This design was run with modified .lib files in place of the original ASAP7 PDK's. Gate delays, capacitances and power were changed (see the excerpt below), so these are not the results of the original ASAP7. The PDK's .lef, .gds and wire RC files are unchanged.

<file path="src/rtl/ft245_sync_bridge.sv">
// ft245_sync_bridge: FT2232 FT245 synchronous FIFO master bridging the pins to rx/tx valid/ready byte streams.
// Optional feature macro: FT_SEND_IMMEDIATE_EN (drives fifo_siwu_o from tx_flush_i; otherwise siwu tied high).
module ft245_sync_bridge #(
    parameter int RX_SKID_DEPTH = 4,
    parameter int BURST_MAX     = 64
) (
    input  logic       fifo_clk_i,
    input  logic       reset_n_i,
    input  logic       fifo_rxf_n_i,
    input  logic       fifo_txe_n_i,
    input  logic [7:0] fifo_data_i,
    output logic [7:0] fifo_data_o,
    output logic       fifo_data_oe_o,
    output logic       fifo_oe_n_o,
    output logic       fifo_rd_n_o,
    output logic       fifo_wr_n_o,
    output logic       fifo_siwu_o,
    output logic [7:0] rx_data_o,
    output logic       rx_valid_o,
    input  logic       rx_ready_i,
    input  logic [7:0] tx_data_i,
    input  logic       tx_valid_i,
    output logic       tx_ready_o,
    input  logic       tx_flush_i
);
    localparam int AW = $clog2(RX_SKID_DEPTH);

    typedef enum logic [2:0] {IDLE, RD_OE, RD_BURST, RD_DRAIN, TURN, WR_BURST} state_t;

    state_t      state_q;
    logic        oe_n_q, rd_n_q, wr_n_q, data_oe_q, hv_q, hv_d, last_rx_q;
    logic [7:0]  data_o_q, data_o_d, cnt_q;
    logic [7:0]  mem_q [RX_SKID_DEPTH];
    logic [AW:0] wp_q, rp_q, fill;
    logic        push, pop, room, burst_ok, rd_req, rd_go, wr_req, accept, load, stay;

    // Skid occupancy; keeping two free slots covers the byte that can still land after rd_n is dropped.
    assign fill       = wp_q - rp_q;
    assign room       = fill <= (AW + 1)'(RX_SKID_DEPTH - 2);
    assign push       = !oe_n_q && !rd_n_q && !fifo_rxf_n_i;
    assign rx_valid_o = wp_q != rp_q;
    assign rx_data_o  = mem_q[rp_q[AW-1:0]];
    assign pop        = rx_valid_o && rx_ready_i;

    assign burst_ok = cnt_q < 8'(BURST_MAX);
    assign rd_req   = !fifo_rxf_n_i && room;
    assign rd_go    = rd_req && burst_ok;
    assign wr_req   = !fifo_txe_n_i && (hv_q || tx_valid_i);

    // data_o_q doubles as the tx holding register; a byte leaves it only when the FT2232 takes it.
    assign accept     = !wr_n_q && !fifo_txe_n_i;
    assign tx_ready_o = state_q == WR_BURST && (!hv_q || accept);
    assign load       = tx_ready_o && tx_valid_i;
    assign hv_d       = load || (hv_q && !accept);
    assign data_o_d   = load ? tx_data_i : data_o_q;
    assign stay       = hv_d && !fifo_txe_n_i && burst_ok;

    assign fifo_data_o    = data_o_q;
    assign fifo_data_oe_o = data_oe_q;
    assign fifo_oe_n_o    = oe_n_q;
    assign fifo_rd_n_o    = rd_n_q;
    assign fifo_wr_n_o    = wr_n_q;

    // Skid storage array, written at the push pointer.
    always_ff @(posedge fifo_clk_i) begin
        if (push) mem_q[wp_q[AW-1:0]] <= fifo_data_i;
    end

    // Skid pointers; natural wrap of the extra MSB distinguishes full from empty.
    always_ff @(posedge fifo_clk_i or negedge reset_n_i) begin
        if (!reset_n_i) begin
            wp_q <= '0;
            rp_q <= '0;
        end else begin
            wp_q <= wp_q + (AW + 1)'(push);
            rp_q <= rp_q + (AW + 1)'(pop);
        end
    end

    // Bus FSM with registered pin outputs, burst counting and round-robin arbitration.
    always_ff @(posedge fifo_clk_i or negedge reset_n_i) begin
        if (!reset_n_i) begin
            state_q   <= IDLE;
            oe_n_q    <= 1'b1;
            rd_n_q    <= 1'b1;
            wr_n_q    <= 1'b1;
            data_oe_q <= 1'b0;
            data_o_q  <= 8'h00;
            hv_q      <= 1'b0;
            cnt_q     <= 8'h00;
            last_rx_q <= 1'b0;
        end else begin
            hv_q     <= hv_d;
            data_o_q <= data_o_d;
            case (state_q)
                IDLE: begin
                    if (rd_req && !(wr_req && last_rx_q)) begin
                        state_q   <= RD_OE;
                        oe_n_q    <= 1'b0;
                        cnt_q     <= 8'h00;
                        last_rx_q <= 1'b1;
                    end else if (wr_req) begin
                        state_q   <= WR_BURST;
                        data_oe_q <= 1'b1;
                        cnt_q     <= 8'h00;
                        last_rx_q <= 1'b0;
                    end
                end
                RD_OE, RD_BURST: begin
                    rd_n_q  <= !rd_go;
                    cnt_q   <= cnt_q + 8'(rd_go);
                    state_q <= (state_q == RD_OE || rd_go) ? RD_BURST : RD_DRAIN;
                end
                RD_DRAIN: begin
                    oe_n_q  <= 1'b1;
                    state_q <= TURN;
                end
                TURN: state_q <= IDLE;
                WR_BURST: begin
                    wr_n_q <= !stay;
                    cnt_q  <= cnt_q + 8'(stay);
                    if (!stay) begin
                        data_oe_q <= 1'b0;
                        state_q   <= TURN;
                    end
                end
                default: state_q <= IDLE;
            endcase
        end
    end

`ifdef FT_SEND_IMMEDIATE_EN
    logic flush_q, siwu_q, fire;

    // Fire at the end of a write burst, or straight away when idle with nothing left to send.
    assign fire = (flush_q || tx_flush_i) &&
                  ((state_q == WR_BURST && !stay) || (state_q == IDLE && !hv_q && !tx_valid_i));
    assign fifo_siwu_o = siwu_q;

    // Flush latch and one-cycle siwu pulse.
    always_ff @(posedge fifo_clk_i or negedge reset_n_i) begin
        if (!reset_n_i) begin
            flush_q <= 1'b0;
            siwu_q  <= 1'b1;
        end else begin
            flush_q <= (flush_q || tx_flush_i) && !fire;
            siwu_q  <= !fire;
        end
    end
`else
    logic unused_flush;

    assign unused_flush = tx_flush_i;
    assign fifo_siwu_o  = 1'b1;
`endif

endmodule
</file>
<file path="config.mk">
export PLATFORM = asap7
export DESIGN_NAME = ft245_sync_bridge
export DESIGN_NICKNAME = d
export VERILOG_FILES = /design/src/rtl/ft245_sync_bridge.sv
export SDC_FILE = /design/constraint.sdc
export NUM_CORES = 1
export LEC_CHECK = 0
export BC_NLDM_LIB_FILES = /design/modified/asap7sc7p5t_AO_RVT_FF_nldm_211120.lib /design/modified/asap7sc7p5t_INVBUF_RVT_FF_nldm_220122.lib /design/modified/asap7sc7p5t_OA_RVT_FF_nldm_211120.lib /design/modified/asap7sc7p5t_SIMPLE_RVT_FF_nldm_211120.lib /design/modified/asap7sc7p5t_SEQ_RVT_FF_nldm_220123.lib
export BUFFER_PORTS_ARGS = -buffer_cell BUFx2_ASAP7_75t_R
export CAP_MARGIN = 20
export CORE_MARGIN = 2.5
export CORE_UTILIZATION = 40
export CORNER = BC
export DETAILED_ROUTE_END_ITERATION = 6
export PLACE_DENSITY = 0.64
export SYNTH_ARGS = -nofsm -noshare
export SYNTH_HDL_FRONTEND = slang
export SYNTH_SLANG_ARGS = --single-unit
</file>
<file path="constraint.sdc">
# times in ps, capacitances in fF
create_clock -name fifo_clk_i -period 139 [get_ports fifo_clk_i]
set_input_delay 27.8 -clock fifo_clk_i [delete_from_list [all_inputs] [get_ports fifo_clk_i]]
set_output_delay 27.8 -clock fifo_clk_i [all_outputs]
set_load 5 [all_outputs]
</file>
<file path="asap7_excerpts/config.mk">
# From asap7/config.mk (excerpt)
# A value set with ?= is a default, which the design's own settings replace.
export DONT_USE_CELLS          = *x1p*_ASAP7* *xp*_ASAP7*
export DONT_USE_CELLS          += SDF* ICG*
export PLACE_DENSITY ?= 0.60
export MIN_ROUTING_LAYER       ?= M2
export MIN_CLK_ROUTING_LAYER   ?= M4
export MAX_ROUTING_LAYER       ?= M7
</file>
<file path="asap7_excerpts/tech.lef">
# From asap7/lef/asap7_tech_1x_201209.lef (excerpt)
LAYER M2
  TYPE ROUTING ;
  DIRECTION HORIZONTAL ;
  WIDTH 0.018 ;
  PITCH 0.045 0.036 ;
END M2
LAYER M3
  TYPE ROUTING ;
  DIRECTION VERTICAL ;
  PITCH 0.036 ;
  WIDTH 0.018 ;
END M3
LAYER M4
  TYPE ROUTING ;
  DIRECTION HORIZONTAL ;
  PITCH 0.048 ;
  WIDTH 0.024 ;
END M4
LAYER M5
  TYPE ROUTING ;
  DIRECTION VERTICAL ;
  PITCH 0.048 ;
  WIDTH 0.024 ;
END M5
LAYER M6
  TYPE ROUTING ;
  DIRECTION HORIZONTAL ;
  PITCH 0.064 ;
  WIDTH 0.032 ;
END M6
LAYER M7
  TYPE ROUTING ;
  DIRECTION VERTICAL ;
  PITCH 0.064 ;
  WIDTH 0.032 ;
  TYPE ROUTING ;
  DIRECTION VERTICAL ;
END M7
# From asap7/lef/asap7sc7p5t_28_R_1x_220121a.lef (excerpt)
SITE asap7sc7p5t
  CLASS CORE ;
  SIZE 0.054 BY 0.270 ;
END asap7sc7p5t
</file>
<file path="asap7_excerpts/setRC.tcl">
# From asap7/setRC.tcl (excerpt)
# Resistance in kohm and capacitance in fF, per um of wire. Final timing uses extracted values instead.
set_layer_rc -layer M2 -resistance 4.62311E-02 -capacitance 1.84542E-01
set_layer_rc -layer M3 -resistance 3.63251E-02 -capacitance 1.53955E-01
set_layer_rc -layer M4 -resistance 2.03083E-02 -capacitance 1.89434E-01
set_layer_rc -layer M5 -resistance 1.93005E-02 -capacitance 1.71593E-01
set_layer_rc -layer M6 -resistance 1.18619E-02 -capacitance 1.76146E-01
set_layer_rc -layer M7 -resistance 1.25311E-02 -capacitance 1.47030E-01
set_wire_rc -signal -resistance 3.23151E-02 -capacitance 1.73323E-01
set_wire_rc -clock -resistance 5.13971E-02 -capacitance 1.44549E-01
</file>
<file path="asap7_excerpts/modified/cells.lib">
/* Modified .lib (not the original ASAP7 values) */
/* An excerpt, not the whole library; the values are the modified ones that the flow read. Cells:
   for some kinds of gate, the type with the most total area after synthesis of the first run. Some
   cells of the worst setup path after layout of the first run are included. Delay tables are given
   for some arcs of that path, cut to the rows and columns near its slews and loads. Where several
   tables fit an arc's edges, the slowest sets its delay; tables that set no delay on this path are
   left out. The other tables are samples, cut to their first index points. All files have the units
   and conditions of the first. Everything else is left out. */
/* /design/modified/asap7sc7p5t_AO_RVT_FF_nldm_211120.lib (modified) */
library (asap7sc7p5t_AO_RVT_FF_nldm_211120) {
  delay_model : table_lookup;
  capacitive_load_unit (1,ff);
  leakage_power_unit : "1pW";
  time_unit : "1ps";
  voltage_unit : "1V";
  input_threshold_pct_fall : 50;
  input_threshold_pct_rise : 50;
  nom_voltage : 0.77;
  output_threshold_pct_fall : 50;
  output_threshold_pct_rise : 50;
  slew_lower_threshold_pct_fall : 10;
  slew_lower_threshold_pct_rise : 10;
  slew_upper_threshold_pct_fall : 90;
  slew_upper_threshold_pct_rise : 90;
  lu_table_template (delay_template_7x7_x1) {
    variable_1 : input_net_transition;
    variable_2 : total_output_net_capacitance;
  }
  cell (AO21x1_ASAP7_75t_R) {
    area : 0.08748;
    leakage_power () {
      value : 60.6912;
    }
    pin (Y) {
      direction : output;
      function : "(A1 * A2) + (B)";
      timing () {
        related_pin : "B";
        timing_sense : positive_unate;
        timing_type : combinational;
        when : "(!A1 * A2)";
        cell_fall (delay_template_7x7_x1) {
          index_1 ("5, 10, 20");
          index_2 ("0.72, 1.44, 2.88");
          values ( \
            "13.787, 15.7954, 19.2844", \
            "14.8126, 16.8226, 20.3013", \
            "16.7342, 18.764, 22.2637" \
          );
        }
      }
    }
    pin (A1) {
      direction : input;
      capacitance : 0.465006;
      rise_capacitance : 0.465006;
      fall_capacitance : 0.458698;
    }
    pin (A2) {
      direction : input;
      capacitance : 0.47563;
      rise_capacitance : 0.47563;
      fall_capacitance : 0.475501;
    }
    pin (B) {
      direction : input;
      capacitance : 0.475847;
      rise_capacitance : 0.470113;
      fall_capacitance : 0.475847;
    }
  }
}
/* /design/modified/asap7sc7p5t_INVBUF_RVT_FF_nldm_220122.lib (modified) */
library (asap7sc7p5t_INVBUF_RVT_FF_nldm_211120) {
  lu_table_template (delay_template_7x7_x1) {
    variable_1 : input_net_transition;
    variable_2 : total_output_net_capacitance;
  }
  cell (BUFx2_ASAP7_75t_R) {
    area : 0.0729;
    leakage_power () {
      value : 85.239;
    }
    pin (Y) {
      direction : output;
      function : "A";
    }
    pin (A) {
      direction : input;
      capacitance : 0.421241;
      rise_capacitance : 0.421241;
      fall_capacitance : 0.420995;
    }
  }
  cell (BUFx3_ASAP7_75t_R) {
    area : 0.08748;
    pin (Y) {
      direction : output;
      function : "A";
      timing () {
        related_pin : "A";
        timing_sense : positive_unate;
        timing_type : combinational;
        cell_fall (delay_template_7x7_x1) {
          index_1 ("5, 10, 20");
          index_2 ("1.44, 2.88, 5.76");
          values ( \
            "8.76622, 9.9257, 11.8815", \
            "9.92822, 11.0886, 13.0395", \
            "12.1489, 13.3065, 15.2611" \
          );
        }
      }
    }
    pin (A) {
      direction : input;
      capacitance : 0.506264;
      rise_capacitance : 0.506157;
      fall_capacitance : 0.506264;
    }
  }
  cell (INVx1_ASAP7_75t_R) {
    area : 0.04374;
    leakage_power () {
      value : 23.1575;
    }
    pin (Y) {
      direction : output;
      function : "!A";
      timing () {
        related_pin : "A";
        timing_sense : negative_unate;
        timing_type : combinational;
        cell_rise (delay_template_7x7_x1) {
          index_1 ("5, 10");
          index_2 ("0.72, 1.44, 2.88");
          values ( \
            "3.96401, 5.47127, 8.42272", \
            "5.09206, 6.75476, 9.69291" \
          );
        }
      }
    }
    pin (A) {
      direction : input;
      capacitance : 0.519624;
      rise_capacitance : 0.519595;
      fall_capacitance : 0.519624;
    }
  }
}
/* /design/modified/asap7sc7p5t_OA_RVT_FF_nldm_211120.lib (modified) */
library (asap7sc7p5t_OA_RVT_FF_nldm_211120) {
  lu_table_template (delay_template_7x7_x1) {
    variable_1 : input_net_transition;
    variable_2 : total_output_net_capacitance;
  }
  power_lut_template (power_template_7x7_x1) {
    variable_1 : input_transition_time;
    variable_2 : total_output_net_capacitance;
  }
  cell (OA211x2_ASAP7_75t_R) {
    area : 0.11664;
    pin (Y) {
      direction : output;
      function : "(A1 * B * C) + (A2 * B * C)";
      timing () {
        related_pin : "B";
        timing_sense : positive_unate;
        timing_type : combinational;
        when : "(A1 * A2 * C)";
        cell_fall (delay_template_7x7_x1) {
          index_1 ("5, 10");
          index_2 ("1.44, 2.88");
          values ( \
            "19.9453, 22.1908", \
            "21.1805, 23.4235" \
          );
        }
      }
    }
    pin (A1) {
      direction : input;
      capacitance : 0.443756;
      rise_capacitance : 0.440044;
      fall_capacitance : 0.443756;
    }
    pin (A2) {
      direction : input;
      capacitance : 0.467744;
      rise_capacitance : 0.467455;
      fall_capacitance : 0.467744;
    }
    pin (B) {
      direction : input;
      capacitance : 0.358354;
      rise_capacitance : 0.358354;
      fall_capacitance : 0.352839;
    }
    pin (C) {
      direction : input;
      capacitance : 0.366754;
      rise_capacitance : 0.366754;
      fall_capacitance : 0.360096;
    }
  }
  cell (OA21x2_ASAP7_75t_R) {
    area : 0.10206;
    leakage_power () {
      value : 166.934;
    }
    pin (Y) {
      direction : output;
      function : "(A1 * B) + (A2 * B)";
      internal_power () {
        related_pin : "B";
        when : "(!A1 * A2)";
        rise_power (power_template_7x7_x1) {
          index_1 ("5, 10");
          index_2 ("1.44, 2.88, 5.76");
          values ( \
            "0.159192, 0.166559, 0.174768", \
            "0.154866, 0.161744, 0.17039" \
          );
        }
      }
    }
    pin (A1) {
      direction : input;
      capacitance : 0.507053;
      rise_capacitance : 0.500298;
      fall_capacitance : 0.507053;
    }
    pin (A2) {
      direction : input;
      capacitance : 0.531762;
      rise_capacitance : 0.531762;
      fall_capacitance : 0.531705;
    }
    pin (B) {
      direction : input;
      capacitance : 0.521783;
      rise_capacitance : 0.521783;
      fall_capacitance : 0.515987;
    }
  }
}
/* /design/modified/asap7sc7p5t_SIMPLE_RVT_FF_nldm_211120.lib (modified) */
library (asap7sc7p5t_SIMPLE_RVT_FF_nldm_250407) {
  lu_table_template (delay_template_7x7) {
    variable_1 : input_net_transition;
    variable_2 : total_output_net_capacitance;
  }
  power_lut_template (power_template_7x7) {
    variable_1 : input_transition_time;
    variable_2 : total_output_net_capacitance;
  }
  cell (AND2x2_ASAP7_75t_R) {
    area : 0.08748;
    cell_leakage_power : 112.409;
    leakage_power () {
      value : 112.409;
    }
    pin (Y) {
      direction : output;
      function : "(A * B)";
      timing () {
        related_pin : "A";
        timing_sense : positive_unate;
        timing_type : combinational;
        cell_rise (delay_template_7x7) {
          index_1 ("5, 10, 20");
          index_2 ("1.44, 2.88, 5.76");
          values ( \
            "13.7802, 16.1398, 20.2101", \
            "14.7, 17.0573, 21.1223", \
            "16.3415, 18.7114, 22.7883" \
          );
        }
      }
    }
    pin (A) {
      direction : input;
      capacitance : 0.384558;
      rise_capacitance : 0.384558;
      fall_capacitance : 0.37688;
    }
    pin (B) {
      direction : input;
      capacitance : 0.392367;
      rise_capacitance : 0.391775;
      fall_capacitance : 0.392367;
    }
  }
  cell (NAND2x1_ASAP7_75t_R) {
    area : 0.08748;
    cell_leakage_power : 89.0878;
    leakage_power () {
      value : 89.0878;
    }
    pin (Y) {
      direction : output;
      function : "(!A) + (!B)";
      timing () {
        related_pin : "A";
        timing_sense : negative_unate;
        timing_type : combinational;
        cell_fall (delay_template_7x7) {
          index_1 ("20, 40, 80");
          index_2 ("0.72, 1.44, 2.88");
          values ( \
            "4.5788, 5.73134, 7.76808", \
            "5.36653, 6.83478, 9.28938", \
            "5.9718, 7.95978, 11.2114" \
          );
        }
      }
      internal_power () {
        related_pin : "B";
        rise_power (power_template_7x7) {
          index_1 ("5, 10, 20");
          index_2 ("0.72, 1.44, 2.88");
          values ( \
            "0.3341, 0.365279, 0.393807", \
            "0.304719, 0.33177, 0.363234", \
            "0.294332, 0.310515, 0.332225" \
          );
        }
      }
    }
    pin (A) {
      direction : input;
      capacitance : 0.733706;
      rise_capacitance : 0.733706;
      fall_capacitance : 0.710811;
    }
    pin (B) {
      direction : input;
      capacitance : 0.734774;
      rise_capacitance : 0.733679;
      fall_capacitance : 0.734774;
    }
  }
  cell (NOR2x1_ASAP7_75t_R) {
    area : 0.08748;
    cell_leakage_power : 37.157;
    leakage_power () {
      value : 37.157;
    }
    pin (Y) {
      direction : output;
      function : "(!A * !B)";
      timing () {
        related_pin : "A";
        timing_sense : negative_unate;
        timing_type : combinational;
        cell_rise (delay_template_7x7) {
          index_1 ("5, 10, 20");
          index_2 ("0.72, 1.44, 2.88");
          values ( \
            "3.77544, 4.82658, 6.88248", \
            "4.45359, 5.53828, 7.60447", \
            "5.32726, 6.62052, 8.91638" \
          );
        }
      }
    }
    pin (A) {
      direction : input;
      capacitance : 0.806186;
      rise_capacitance : 0.779035;
      fall_capacitance : 0.806186;
    }
    pin (B) {
      direction : input;
      capacitance : 0.817101;
      rise_capacitance : 0.817101;
      fall_capacitance : 0.81565;
    }
  }
  cell (OR3x1_ASAP7_75t_R) {
    area : 0.08748;
    cell_leakage_power : 64.798;
    leakage_power () {
      value : 64.798;
    }
    pin (Y) {
      direction : output;
      function : "(A) + (B) + (C)";
      timing () {
        related_pin : "A";
        timing_sense : positive_unate;
        timing_type : combinational;
        cell_rise (delay_template_7x7) {
          index_1 ("5, 10");
          index_2 ("0.72, 1.44, 2.88");
          values ( \
            "6.89002, 8.32561, 11.0164", \
            "7.86062, 9.29803, 11.994" \
          );
        }
      }
    }
    pin (A) {
      direction : input;
      capacitance : 0.47066;
      rise_capacitance : 0.47066;
      fall_capacitance : 0.469776;
    }
    pin (B) {
      direction : input;
      capacitance : 0.441495;
      rise_capacitance : 0.433051;
      fall_capacitance : 0.441495;
    }
    pin (C) {
      direction : input;
      capacitance : 0.465313;
      rise_capacitance : 0.455877;
      fall_capacitance : 0.465313;
    }
  }
  cell (TIEHIx1_ASAP7_75t_R) {
    area : 0.04374;
    cell_leakage_power : 0.882143;
    leakage_power () {
      value : 0.882143;
    }
    pin (H) {
      direction : output;
      function : "1";
    }
  }
  cell (XOR2x2_ASAP7_75t_R) {
    area : 0.16038;
    cell_leakage_power : 115.136;
    leakage_power () {
      value : 115.136;
    }
    pin (Y) {
      direction : output;
      function : "(A * !B) + (!A * B)";
      timing () {
        related_pin : "A";
        timing_sense : non_unate;
        timing_type : combinational;
        cell_rise (delay_template_7x7) {
          index_1 ("5, 10");
          index_2 ("1.44, 2.88, 5.76");
          values ( \
            "18.7767, 20.8782, 24.4554", \
            "19.9694, 22.0742, 25.6508" \
          );
        }
      }
    }
    pin (A) {
      direction : input;
      capacitance : 0.936076;
      rise_capacitance : 0.863596;
      fall_capacitance : 0.936076;
    }
    pin (B) {
      direction : input;
      capacitance : 1.01684;
      rise_capacitance : 1.01684;
      fall_capacitance : 1.01069;
    }
  }
}
/* /design/modified/asap7sc7p5t_SEQ_RVT_FF_nldm_220123.lib (modified) */
library (asap7sc7p5t_SEQ_RVT_FF_nldm_220123) {
  lu_table_template (delay_template_7x7) {
    variable_1 : input_net_transition;
    variable_2 : total_output_net_capacitance;
  }
  power_lut_template (passive_power_template_7x1) {
    variable_1 : input_transition_time;
  }
  cell (DFFASRHQNx1_ASAP7_75t_R) {
    area : 0.37908;
    leakage_power () {
      value : 175.417;
    }
    pin (QN) {
      direction : output;
      function : "IQN";
      timing () {
        related_pin : "CLK";
        timing_sense : non_unate;
        timing_type : rising_edge;
        cell_rise (delay_template_7x7) {
          index_1 ("5, 10, 20, 40");
          index_2 ("1.44, 2.88");
          values ( \
            "23.8807, 27.3202", \
            "24.7806, 28.2217", \
            "26.3784, 29.8192", \
            "28.6952, 32.1369" \
          );
        }
      }
    }
    pin (CLK) {
      direction : input;
      capacitance : 0.412585;
      rise_capacitance : 0.412585;
      fall_capacitance : 0.412426;
      internal_power () {
        when : "(!D * !RESETN * !SETN * !QN)";
        rise_power (passive_power_template_7x1) {
          index_1 ("5, 10, 20");
          values ( \
            "0.28098, 0.276914, 0.272976" \
          );
        }
      }
    }
    pin (D) {
      direction : input;
      capacitance : 0.511212;
      rise_capacitance : 0.511212;
      fall_capacitance : 0.508819;
    }
    pin (RESETN) {
      direction : input;
      capacitance : 0.658385;
      rise_capacitance : 0.658385;
      fall_capacitance : 0.656248;
    }
    pin (SETN) {
      direction : input;
      capacitance : 0.954857;
      rise_capacitance : 0.95293;
      fall_capacitance : 0.954857;
    }
    ff (IQN,IQNN) {
      clear : "!SETN";
      clocked_on : "CLK";
      next_state : "!D";
      preset : "!RESETN";
    }
  }
}
</file>
The following results are with the modified .lib, not the original.
* Word-level counts from Yosys, hierarchy flattened
Memories as Yosys holds them, arrays and structs flattened. Index checks and enable logic that the tools add are counted.
Operators by class: add/sub/neg operators 5, $lt $le $gt $ge 2, eq/ne operators 10, mux-type cells 18, reductions and logical operators 39
Operators by type and width (number):
- case mux 8 bit (3 select lines) | 1
- adder 8 x 1 -> 8 bit | 2
- two-way mux 8 bit | 2
- logical AND 1 bit | 14
- case mux 3 bit (4 select lines) | 1
- logical NOT 1 bit | 10
- two-way mux 1 bit | 9
- two-way mux 3 bit | 3
- less-than comparator 8 x 7 -> 1 bit, second input constant | 1
- != test 2 bit, second input constant | 4
- AND reduction 2 bit | 4
- adder 3 x 1 -> 3 bit | 2
- equality test 3 x 2 -> 1 bit, second input constant | 2
- nonzero test 2 bit | 3
- logical OR 1 bit | 4
- case mux 1 bit (2 select lines) | 2
- AND reduction 4 bit | 1
- equality test 3 x 1 -> 1 bit, second input constant | 1
- equality test 3 bit, second input constant | 1
- less-or-equal comparator 3 x 2 -> 1 bit, second input constant | 1
- logical NOT 3 bit | 1
- != test 3 bit | 1
- != test 3 bit, second input constant | 1
- nonzero test 3 bit | 1
- other kinds (2) | 2
Storage, ports and cells: flip-flop bits (word level) 31, RAM bits 32, input port bits 23, output and inout port bits 23, word-level logic and storage cells 86, memories kept 1
Memories:
- mem_q | words 4, bits a word 8, read ports 1, clocked after memory_dff 0, wr ports 1, line 33 | logic [7:0] mem_q [RX_SKID_DEPTH];

* Logic depth before layout (Yosys ltp)
Gate-level depths: netlist of the first run.
word-level depth 10, mapped depth 9, mapped depth without buffers 6

* Worst setup path before layout of the first run
OpenSTA, ideal clock, no wires.
path kind register to register, start point register rp_q[1], end point register cnt_q[4], setup time 8.5 ps, data arrival time 141.2 ps, required time 130.5 ps, setup slack -10.7 ps, stages on the path, launching flop included 9, path buffers 2, clock period less this slack 149.7 ps, path through DFFASRHQNx1 -> BUFx12f -> INVx6 -> AO22x1 -> AOI211x1 -> AO211x2 -> AND4x1 -> OA211x2 -> BUFx6f
Between the ends: cells in the longest elaborated chain, start to end 6, elaborated cells between the ends (all ways) 10, classes of those cells add/sub (2); order compare (1); eq/ne (1); mux (2); reduce/logical (4)
RTL lines:
- start: declaration | line 34 | logic [AW:0] wp_q, rp_q, fill;
- start signal: assignment | line 76 | rp_q <= rp_q + (AW + 1)'(pop);
- subtractor 3 bit (*) | line 38 | assign fill = wp_q - rp_q;
- less-or-equal comparator 3 x 2 -> 1 bit (*) | line 39 | assign room = fill <= (AW + 1)'(RX_SKID_DEPTH - 2);
- logical AND 1 bit (*) | line 46 | assign rd_req = !fifo_rxf_n_i && room;
- logical AND 1 bit (on tied branches) | line 47, 97
- adder 8 x 1 -> 8 bit, or another cell as far along | line 111 | cnt_q <= cnt_q + 8'(rd_go);
- case mux 8 bit (3 select lines) / AND reduction 2 bit (equally long branches)
- end signal: assignment | line 111
- end signal: assignment | line 121 | cnt_q <= cnt_q + 8'(stay);
- end: declaration | line 32 | logic [7:0] data_o_q, data_o_d, cnt_q;
Mark *: on every way between the ends. The rest lies on a longest branch, timed or not. A chain may end at the register's enable or synchronous reset.

* Worst setup path after layout of the first run
start point register rp_q[1], end point output port rx_data_o[3]
Between the ends: cells in the longest elaborated chain, start to end 1
RTL lines:
- memory read (4 x 8 bit)
- end: declaration | line 18 | output logic [7:0] rx_data_o,
No other way between the ends.

* Cells and area after synthesis of the first run, for the excerpt's cell types
Cells by type:
- DFFASRHQNx1 | number 31, area 11.751 µm²
- NAND2x1 | number 46, area 4.024 µm²
- OA21x2 | number 39, area 3.980 µm²
- AO21x1 | number 26, area 2.274 µm²
- INVx1 | number 35, area 1.531 µm²
- NOR2x1 | number 17, area 1.487 µm²
- BUFx2 | number 20, area 1.458 µm²
- OA211x2 | number 10, area 1.166 µm²
- OR3x1 | number 12, area 1.050 µm²
- XOR2x2 | number 5, area 0.802 µm²
- AND2x2 | number 9, area 0.787 µm²
- TIEHIx1 | number 1, area 0.044 µm²
- other types (20) | number 89, area 16.213 µm²
- total | number 340, area 46.569 µm²

* Cell delays on the worst setup path of the routed design of the first run
Loads are pin plus wire capacitance. Wire resistance can move a delay away from a plain table lookup.
Launch: path kind register to output, clock arrival at the launching flip-flop 31.0 ps
Arcs:
- DFFASRHQNx1 | arc CLK->QN, transitions rise->rise, wire delay to the input 0.0 ps, input slew 10.8 ps, load 2.84 fF, arc delay 28.1 ps
- BUFx6f | arc A->Y, transitions rise->rise, wire delay to the input 0.2 ps, input slew 16.2 ps, load 17.99 fF, arc delay 13.4 ps
- NAND2x1 | arc A->Y, transitions rise->fall, wire delay to the input 5.6 ps, input slew 24.0 ps, load 0.39 fF, arc delay 4.2 ps
- OA211x2 | arc B->Y, transitions fall->fall, wire delay to the input 0.0 ps, input slew 4.1 ps, load 0.52 fF, arc delay 18.3 ps
- AO21x1 | arc B->Y, transitions fall->fall, wire delay to the input 0.0 ps, input slew 6.9 ps, load 1.11 fF, arc delay 15.2 ps
- BUFx3 | arc A->Y, transitions fall->fall, wire delay to the input 0.2 ps, input slew 8.4 ps, load 5.28 fF, arc delay 11.9 ps
End of the path: data arrival time 128.9 ps, required time 111.2 ps, setup slack -17.7 ps

The following results are with the modified .lib, not the original.
==> results of run 1 <==
synth_stat cells, types with 9 or more instances:
library cell and instances:
DFFHQNx1 32, BUFx2 20, NAND2x1 46, AND2x2 9
OA211x2 10, OAI21x1 13, NOR2x1 17, OR3x1 12
AO21x1 26, DFFASRHQNx1 31, INVx1 35, OA21x2 39
placed cells by master (no fill, tap or decap), drive strengths merged, types with 6 or more instances in the layout:
master | Yosys | routed
OR3 | 12 | 12
DFFHQN | 32 | 32
AND2 | 9 | 9
TIEHI | 1 | 32
NOR2 | 17 | 17
XOR2 | 6 | 6
OR2 | 8 | 8
AO21 | 28 | 28
DFFASRHQN | 31 | 31
OA211 | 10 | 10
NAND2 | 46 | 46
OAI21 | 13 | 13
OA21 | 39 | 39
BUF | 24 | 104
AND3 | 8 | 8
INV | 36 | 38
path summary, 6_finish.rpt:
check                                start              to  slack, ps  depth (start not counted)
worst max-delay path               rp_q[1]    rx_data_o[3]        -18                          5
worst min-delay path            rx_ready_i         rp_q[0]          7                          3
worst max register to register     rp_q[1]        cnt_q[3]        -18                          8
worst min register to register    cnt_q[7]        cnt_q[7]         20                          1
max in group asynchronous        reset_n_i     fifo_rd_n_o        104                          1
min in group asynchronous        reset_n_i  fifo_data_o[7]         10                          1
metal layers:
layer / vias to the layer above / track usage / part of all wire
M1: 1299 / - / -
M2: 1742 / 0.105 / 0.44
M3: 139 / 0.0754 / 0.43
M4: 21 / 0.0201 / 0.10
M5: 0 / 0.0169 / 0.028
M6: 0 / 0 / 0
M7: - / 0 / 0
worst reg2reg max path, stage delays in order, from the launching register on:
cell and delay, ps:
DFFASRHQNx1 28, BUFx3 12, XOR2x1 14, AO31x2 13, AOI211x1 9, BUFx6f 11, AO211x2 22, AND5x2 28
AO21x2 11
logic make-up after synthesis:
logic type | count (synthesis)
xor+xnor | 8
other cells | 1
buf+inv | 60
simple gates | 106
compound gates | 102
flops | 63
metrics by stage:
| stage | cell area [µm²] | setup slack [ps] | setup TNS, ps | total power, W | std cells |
|---|---|---|---|---|---|
| after floorplan | 48.0 | -7.71 | -35.9 | 0.00289 | 371 |
| after global placement | 54.3 | -8.80 | -24.4 | 0.00335 | 502 |
| after detailed placement | 54.3 | -10.2 | -31.5 | 0.00337 | 502 |
| after CTS | 58.0 | -16.0 | -205 | 0.00419 | 528 |
| after global routing | 58.9 | -22.0 | -301 | 0.00440 | 531 |
| final | 58.9 | -17.7 | -213 | 0.00423 | 531 |
layout make-up:
class,instances,area [µm²]
multi-input cells,216,22.2
well taps,78,2.27
inverters,36,1.69
fillers,588,54.3
repair buffers,90,7.98
clock buffers,14,2.00
clock inverters,2,0.204
flip-flops and latches,63,21.1
tie cells,32,1.40
flip-flops by register name, indices dropped and copies added, names as in the netlist:
| signal | cells |
|---|---|
| mem_q | 32 |
| cnt_q | 8 |
| fifo_data_o | 8 |
| rp_q | 3 |
| state_q | 3 |
| wp_q | 3 |
| fifo_data_oe_o | 1 |
| fifo_oe_n_o | 1 |
| fifo_rd_n_o | 1 |
| fifo_wr_n_o | 1 |
| hv_q | 1 |
| last_rx_q | 1 |
power by group through the flow:
stage                     clock [W]  sequential [W]  combinational, W
after floorplan                   0         0.00120           0.00168
after global placement            0         0.00122           0.00213
final                      0.000631         0.00119           0.00240
after global routing       0.000662         0.00122           0.00252
after CTS                  0.000637         0.00120           0.00235
after detailed placement          0         0.00122           0.00215
repair_timing:
| item | 4_1_cts | 5_1_grt |
|---|---|---|
| pin swaps | 13 | 9 |
| gates resized for setup | 21 | 8 |
| setup buffers | 10 | 3 |
| endpoints found under the setup margin | 16 | 22 |
==> impl_results.md, run 1 <==
* Ys flop type: DFFHQNx1
* PD cells at 71800 nW/µm²
* Worst Setup End Kind: output pin
* Total gr overflow at 0
* Flop pwr share at 0.283
* Final WL at 891 µm
* Crit path max-delay family: compound AO/OA/AOI/OAI gates
* Starting Density at 0.412
* CP arrival at 129 ps
* DP HPWL at 653 µm
* Outcome: finished with violations
* Adder-cell area share of the yosys netlist at 0
* Kind of critical path: reg -> out
* Hold buffers post-CTS at 0
* Standard-cell rows at 39
* Clock period minus worst slack at 157 ps
* Avg Cell Area, Syn at 0.137 µm²
* Layout cell share with drive strength beyond 1 at 0.419
* Die ar. at 249 µm²
* Crit-path cells: BUFx6f, NAND2x1, OA211x2, AO21x1, BUFx3
* Core area at 113 µm²
* Peak supply drop at 26800 µV
* Power share of the combinational group at 0.568
* Num CTS Buffers at 9
* Syn. warnings at 1
* Main area contributors after synthesis: DFFASRHQNx1 25%, DFFHQNx1 20%, NAND2x1 8.6%
* Ys async rst share at 0.492
* Residual DRC at 0
* Cell taking the most area after synthesis: DFFASRHQNx1
* M3 wire len at 380 µm
* H-tree Lvls at 3
* Drt pass-1 iters at 2
* Pin count of the biggest net entering global routing at 32
* GR Util All Layers at 0.0441
* CP startpoint kind: register
* Vias at 3201
* Distinct cells, synth at 32
* Net Sw Power at 0.00145 W
* Longest Clk Path Bufs at 2
* Maxcap violations at 0
* IO Port Bufs at 43
* Worst EP required at 111 ps
* Clock share of power at 0.149
* Die Wd at 15.8 µm
* Largest family of logic cells by synthesized area: compound AO/OA/AOI/OAI gates
* Antenna Diode Count at 0
* Via density per instance at 6.03
* Post-synthesis sequential area ratio at 0.453
* CP peak stage delay at 28 ps
* Worst-path clk slew at 11 ps
* Total clock sinks at 63
* Register bit total from synthesis at 63
* CTS tree: done
* Final Wtd Congestion at 0.538
* 1st-iter DRT viols at 100
* RSZ-0062 raised after global routing: true
* Post-synthesis xor/xnor area fraction at 0.0279
* First-pass GRT wire length at 1.42 mm
* Hold Slack at 7.01 ps
* Fin. Hold Viols at 0
* Vias in the first global route at 2984
* Clk_skew at 2.28 ps
* Pins Over Slew Limit at 0
* DRT antenna net count at 0
* Leak Pwr at 34.0 nW
* Die height at 15.8 µm
* Synth Cell Area at 46.6 µm²
* Final setup vio count at 18
* Simple-gate share of the synthesized area at 0.202
* Compound-Gate Fraction of Synth Area at 0.235
* Final Cycle Share at 1.13
* Slowest CP cell: DFFASRHQNx1
* Core Util, Final at 0.520
* Failing checks: setup timing
* Nets at 471
* CP Max Fanout at 25
* Worst path buffer plus inverter count at 2
* Clock Tree Root: BUFx4
* Cells after Synth at 340
* Relative slew margins at 0.796
* Area share of the largest cell type after synthesis at 0.252
* I/O Pins at 46
* M4 WL post-DR at 93 µm
* DR WL/cell at 1.68 µm
* Skew-Pair Late Insertion Delay at 31 ps
* Int Pwr at 0.00277 W
* Syn-to-layout area delta at 26.4%
* Worst slew pin tran at 65.2 ps
* Switching share of power at 0.343
* Setup ws final at -17.7 ps
* Fmax at 6.38 GHz
* WL M2 at 392 µm
* Hold crit path type: in -> reg
Power figures use the tool's default switching activity.
==> inputs of run 2 (changes only) <==
--- a/config.mk
+++ b/config.mk
@@ -12,7 +12,7 @@
 export CORE_UTILIZATION = 40
 export CORNER = BC
 export DETAILED_ROUTE_END_ITERATION = 6
-export PLACE_DENSITY = 0.64
+export PLACE_DENSITY = 0.61
 export SYNTH_ARGS = -nofsm -noshare
 export SYNTH_HDL_FRONTEND = slang
 export SYNTH_SLANG_ARGS = --single-unit
==> constraint.sdc (replaced) <==
# times in ps, capacitances in fF
create_clock -name fifo_clk_i -period 180 [get_ports fifo_clk_i]
set_input_delay 36 -clock fifo_clk_i [delete_from_list [all_inputs] [get_ports fifo_clk_i]]
set_output_delay 36 -clock fifo_clk_i [all_outputs]
set_load 5 [all_outputs]
The following results are with the modified .lib, not the original.
==> run 2 against run 1 <==
  * The flow now finishes without violations
  * Count of clock-buffer cells in the layout is 2 lower
  * Total power is 34% lower
  * Sequential power is 20% lower
  * Setup slack better by 27 ps
  * Combinational power is 38% lower
  * First-iteration DRC count is 36% lower
==> impl_results.md, run 2 (synthesized netlist as in run 1, its figures left out) <==
* Outcome: finished, final reports clean
* CP Max Fanout at 14
* Peak supply drop at 15700 µV
* Max reg flops at 32
* Die ar. at 249 µm²
* Vias at 3026
* Skew-Pair Late Insertion Delay at 30 ps
* Kind of critical path: reg -> out
* Reg2reg start: rp_q[1]
* Worst Setup End Kind: output pin
* Hold-critical path depth at 3
* DP HPWL at 640 µm
* Net Sw Power at 0.00106 W
* Num CTS Buffers at 9
* Total negative slack at 0 ps
* Post-DP Area at 51.8 µm²
* M2 GRT Util at 0.106
* Final setup vio count at 0
* Final WL at 865 µm
* Worst slew pin tran at 73.4 ps
* Worst EP required at 144 ps
* Clk_skew at 1.71 ps
* Standard-cell rows at 39
* Die Wd at 15.8 µm
* GR Util All Layers at 0.0426
* Residual DRC at 0
* R2r endpoint: cnt_q[5]
* Final Cycle Share at 0.951
* Commonest non-fill, non-tap cell in the layout: NAND2x1
* Most used routing layer: M2
* Post-CTS Resized at 0
* Final Cell Area at 53.4 µm²
* Power share of the combinational group at 0.529
* CP arrival at 135 ps
* First-pass GRT wire length at 1.37 mm
* Syn-to-layout area delta at 14.7%
* Int Pwr at 0.00174 W
* Clock period minus worst slack at 171 ps
* # Post-CTS Setup Buffers at 0
* Relative slew margins at 0.770
* Fmax at 5.84 GHz
* Total clock sinks at 63
* WHS Endpoint: rp_q[0]
* IO Port Bufs at 43
* Hold buffers post-CTS at 0
* Total gr overflow at 0
* DRT antenna net count at 0
* Drt pass-1 iters at 3
* Clock share of power at 0.132
* Reg2Reg Depth at 7
* CP startpoint: rp_q[1]
* Pins Over Slew Limit at 0
* CTS tree: done
* Starting Density at 0.412
* RSZ-0062 raised after global routing: false
* Layout cell share with drive strength beyond 1 at 0.349
* Nets at 431
* Antenna Diode Count at 0
* 1st-iter DRT viols at 64
* Maxcap violations at 0
* Grt M3 use at 0.0686
* I/O Pins at 46
* Leak Pwr at 28.5 nW
* Hold Startpoint: rx_ready_i
* Longest Clk Path Bufs at 2
* Core area at 113 µm²
* Fin. Hold Viols at 0
* Worst-path clk slew at 10 ps
* Vias in the first global route at 2765
* Power Total at 0.00280 W
* DR WL/cell at 1.76 µm
* Pin count of the biggest net entering global routing at 32
* H-tree Lvls at 3
* Leading cell types in the layout, fill and taps excluded: 46 x NAND2x1, 44 x BUFx2, 39 x OA21x2, 35 x INVx1
* Flop pwr share at 0.339
* Switching share of power at 0.378
* Final Wtd Congestion at 0.519
* R2R setup slack at 18 ps
* M4 Track Usage GR at 0.0210
* Via density per instance at 6.16
* Clock Tree Root: BUFx4
* PD cells at 52300 nW/µm²
* Core Util, Final at 0.472
* Die height at 15.8 µm
* CP startpoint kind: register
* Hold crit path type: in -> reg
run 2: worst max path at each step:
stage                               to
after global placement        cnt_q[3]
final                     rx_data_o[2]
after global routing      rx_data_o[2]
after detailed placement      cnt_q[3]
after CTS                 rx_data_o[2]
after floorplan               cnt_q[4]
run 2: critical path: stages (launching register included):
cell and delay [ps]:
DFFASRHQNx1 34, BUFx3 17, NAND2x1 4, OA211x2 18
AO21x1 14, BUFx2 14
run 2: area by class of cell:
class	count	area, µm²
multi-input cells	216	21.6
repair buffers	50	3.75
well taps	78	2.27
fillers	619	59.7
clock buffers	12	1.33
clock inverters	4	0.321
tie cells	32	1.40
flip-flops and latches	63	21.1
inverters	36	1.65
run 2: metal layers:
layer	routed length, µm	share of wire
M2	400	0.46
M3	346	0.40
M4	94	0.11
M5	24	0.028
M6	0	0
M7	0	0
run 2: power groups by stage:
stage | Combinational, W | Sequential, W | Clock (W)
global placement | 0.00148 | 0.000957 | 0
CTS | 0.00150 | 0.000950 | 0.000377
floorplan | 0.00129 | 0.000927 | 0
finish | 0.00148 | 0.000947 | 0.000368
global route | 0.00156 | 0.000964 | 0.000393
detailed placement | 0.00149 | 0.000959 | 0
run 2: metrics by stage:
| stage | cells | hold WS, ps | worst slack, ps |
|---|---|---|---|
| 5_1_grt | 491 | 15.1 | 2.18 |
| 3_5_place_dp | 475 | 20.1 | 17.9 |
| 2_1_floorplan | 371 | 19.5 | 30.3 |
| 6_report | 491 | 16.7 | 8.90 |
| 4_1_cts | 491 | 15.6 | 7.89 |
| 3_3_place_gp | 475 | 20.2 | 21.1 |
==> inputs of run 3 (changes only) <==
--- a/config.mk
+++ b/config.mk
@@ -8,11 +8,13 @@
 export BC_NLDM_LIB_FILES = /design/modified/asap7sc7p5t_AO_RVT_FF_nldm_211120.lib /design/modified/asap7sc7p5t_INVBUF_RVT_FF_nldm_220122.lib /design/modified/asap7sc7p5t_OA_RVT_FF_nldm_211120.lib /design/modified/asap7sc7p5t_SIMPLE_RVT_FF_nldm_211120.lib /design/modified/asap7sc7p5t_SEQ_RVT_FF_nldm_220123.lib
 export BUFFER_PORTS_ARGS = -buffer_cell BUFx2_ASAP7_75t_R
 export CAP_MARGIN = 20
+export CELL_PAD_IN_SITES_DETAIL_PLACEMENT = 2
+export CELL_PAD_IN_SITES_GLOBAL_PLACEMENT = 2
 export CORE_MARGIN = 2.5
-export CORE_UTILIZATION = 40
+export CORE_UTILIZATION = 39
 export CORNER = BC
 export DETAILED_ROUTE_END_ITERATION = 6
-export PLACE_DENSITY = 0.61
+export PLACE_DENSITY = 0.83
 export SYNTH_ARGS = -nofsm -noshare
 export SYNTH_HDL_FRONTEND = slang
 export SYNTH_SLANG_ARGS = --single-unit
The following results are with the modified .lib, not the original.
==> run 3 against run 2 <==
  * Register-to-register slack got worse by 6 ps
  * Sequential share of layout area fell by 0.40 points
  * Hold slack got worse by 0.94 ps
  * Total power rose by 2.3%
  * Critical path type unchanged
==> impl_results.md, run 3 (synthesized netlist as in run 1, its figures left out) <==
* Drt pass-1 iters at 2
* 1st-iter DRT viols at 83
* Final setup vio count at 0
* Syn-to-layout area delta at 15.9%
* Crit path max-delay family: flip-flops
* Fin. Hold Viols at 0
* Dpl cells at 475
* Residual DRC at 0
* DP HPWL at 735 µm
* Via density per instance at 6.38
* Fmax at 5.78 GHz
* Fillers at 711
* Commonest non-fill, non-tap cell in the layout: NAND2x1
* I/O Pins at 46
* CP startpoint kind: register
* Die Wd at 15.9 µm
* Fin cells at 493
* First-pass GRT wire length at 1.55 mm
* Vias in the first global route at 3015
* Crit-path cells: BUFx4f, NAND2x1, OA211x2, AO21x1, BUFx2
* Maxcap violations at 0
* Pin count of the biggest net entering global routing at 32
* IO Port Bufs at 43
* Clock Tree Root: BUFx4
* Max reg flops at 32
* Post-DP Area at 51.8 µm²
* Die height at 15.9 µm
* Num CTS Buffers at 9
* Core area at 114 µm²
* Leading cell types in the layout, fill and taps excluded: 46 x NAND2x1, 43 x BUFx2, 39 x OA21x2, 35 x INVx1
* Final Cycle Share at 0.961
* Die ar. at 254 µm²
* Leak Pwr at 28.7 nW
* CP Max Fanout at 17
* H-tree Lvls at 3
* Nets at 433
* Worst slew pin tran at 73.9 ps
* Worst-path clk slew at 11 ps
* Total gr overflow at 0
* Final Cell Area at 54.0 µm²
* Worst path buffer plus inverter count at 2
* CP arrival at 137 ps
* GR Util All Layers at 0.0483
* RSZ-0062 raised after global routing: false
* Hold crit path type: in -> reg
* Standard-cell rows at 39
* Longest Clk Path Bufs at 2
* CTS tree: done
* Worst EP required at 144 ps
* Peak supply drop at 14400 µV
* PD cells at 53000 nW/µm²
* Relative slew margins at 0.769
* Total negative slack at 0 ps
* Vias at 3144
* DRT antenna net count at 0
* Skew-Pair Late Insertion Delay at 31 ps
* Slowest CP cell: DFFASRHQNx1
* Kind of critical path: reg -> out
* Pins Over Slew Limit at 0
* Starting Density at 0.407
* Final WL at 991 µm
* Antenna Diode Count at 0
* CP peak stage delay at 34 ps
* Total clock sinks at 63
* Layout cell share with drive strength beyond 1 at 0.352
* Clk_skew at 2.17 ps
* Clock period minus worst slack at 173 ps
* DR WL/cell at 2.01 µm
* Final Wtd Congestion at 0.509
* Worst Setup End Kind: output pin
* Outcome: finished, final reports clean
run 3: cell count changes in the layout (fill, tap and decap cells not counted), sizes merged:
cell / change
CKINVDC: +1
INV: +1
run 3: final timing paths:
kind                            startpoint             end  slack (ps)  cells past startpoint
worst max-delay path               rp_q[1]    rx_data_o[5]           7                      5
worst min-delay path            rx_ready_i         rp_q[0]          16                      3
worst max register to register     rp_q[1]        cnt_q[3]          12                      7
max in group asynchronous        reset_n_i     fifo_oe_n_o         137                      1
min in group asynchronous        reset_n_i  fifo_data_o[5]          19                      1
worst min register to register    cnt_q[7]        cnt_q[7]          20                      1
run 3: routing by layer:
| metal | vias to the layer above | global-route usage | routed length, µm |
|---|---|---|---|
| M1 | 1223 | - | - |
| M2 | 1805 | 0.112 | 442 |
| M3 | 97 | 0.0876 | 441 |
| M4 | 19 | 0.0251 | 86 |
| M5 | 0 | 0.0124 | 20 |
| M6 | 0 | 0 | 0 |
| M7 | - | 0 | 0 |
run 3: power by group:
| part | switching, W | internal (W) | total, W |
|---|---|---|---|
| Combinational | 0.000740 | 0.000772 | 0.00151 |
| Clock | 0.000189 | 0.000206 | 0.000395 |
| Sequential | 0.000177 | 0.000776 | 0.000953 |
| Total | 0.00111 | 0.00175 | 0.00286 |
run 3: worst register-to-register path: cells and delay by family (launching register included):
| kind | cells | stage delay [ps] |
|---|---|---|
| compound gates | 4 | 70 |
| flops | 1 | 34 |
| simple gates | 1 | 28 |
| xor+xnor | 1 | 14 |
| buf+inv | 1 | 13 |
run 3: layout make-up:
| class | instances | area (µm²) | share of cell area |
|---|---|---|---|
| multi-input cells | 216 | 21.6 | 0.401 |
| repair buffers | 52 | 3.95 | 0.0732 |
| inverters | 36 | 1.65 | 0.0305 |
| flip-flops and latches | 63 | 21.1 | 0.390 |
| clock inverters | 6 | 0.758 | 0.0140 |
| tie cells | 32 | 1.40 | 0.0259 |
| clock buffers | 10 | 1.24 | 0.0230 |
| well taps | 78 | 2.27 | 0.0421 |
run 3: timing repair:
action	4_1_cts	5_1_grt
hold buffers	0	0
setup buffers	0	2
endpoints found under the setup margin	0	5
gates resized for setup	0	1
run 3: stage by stage:
| step | power, W | hold slack [ps] | util | worst slack [ps] |
|---|---|---|---|---|
| floorplan | 0.00222 | 19.5 | - | 30.3 |
| global placement | 0.00244 | 20.0 | 0.453 | 16.2 |
| detailed placement | 0.00247 | 20.4 | 0.453 | 13.9 |
| CTS | 0.00287 | 14.4 | 0.471 | 1.69 |
| global route | 0.00299 | 12.9 | 0.472 | 0.812 |
| finish | 0.00286 | 15.7 | 0.472 | 6.97 |
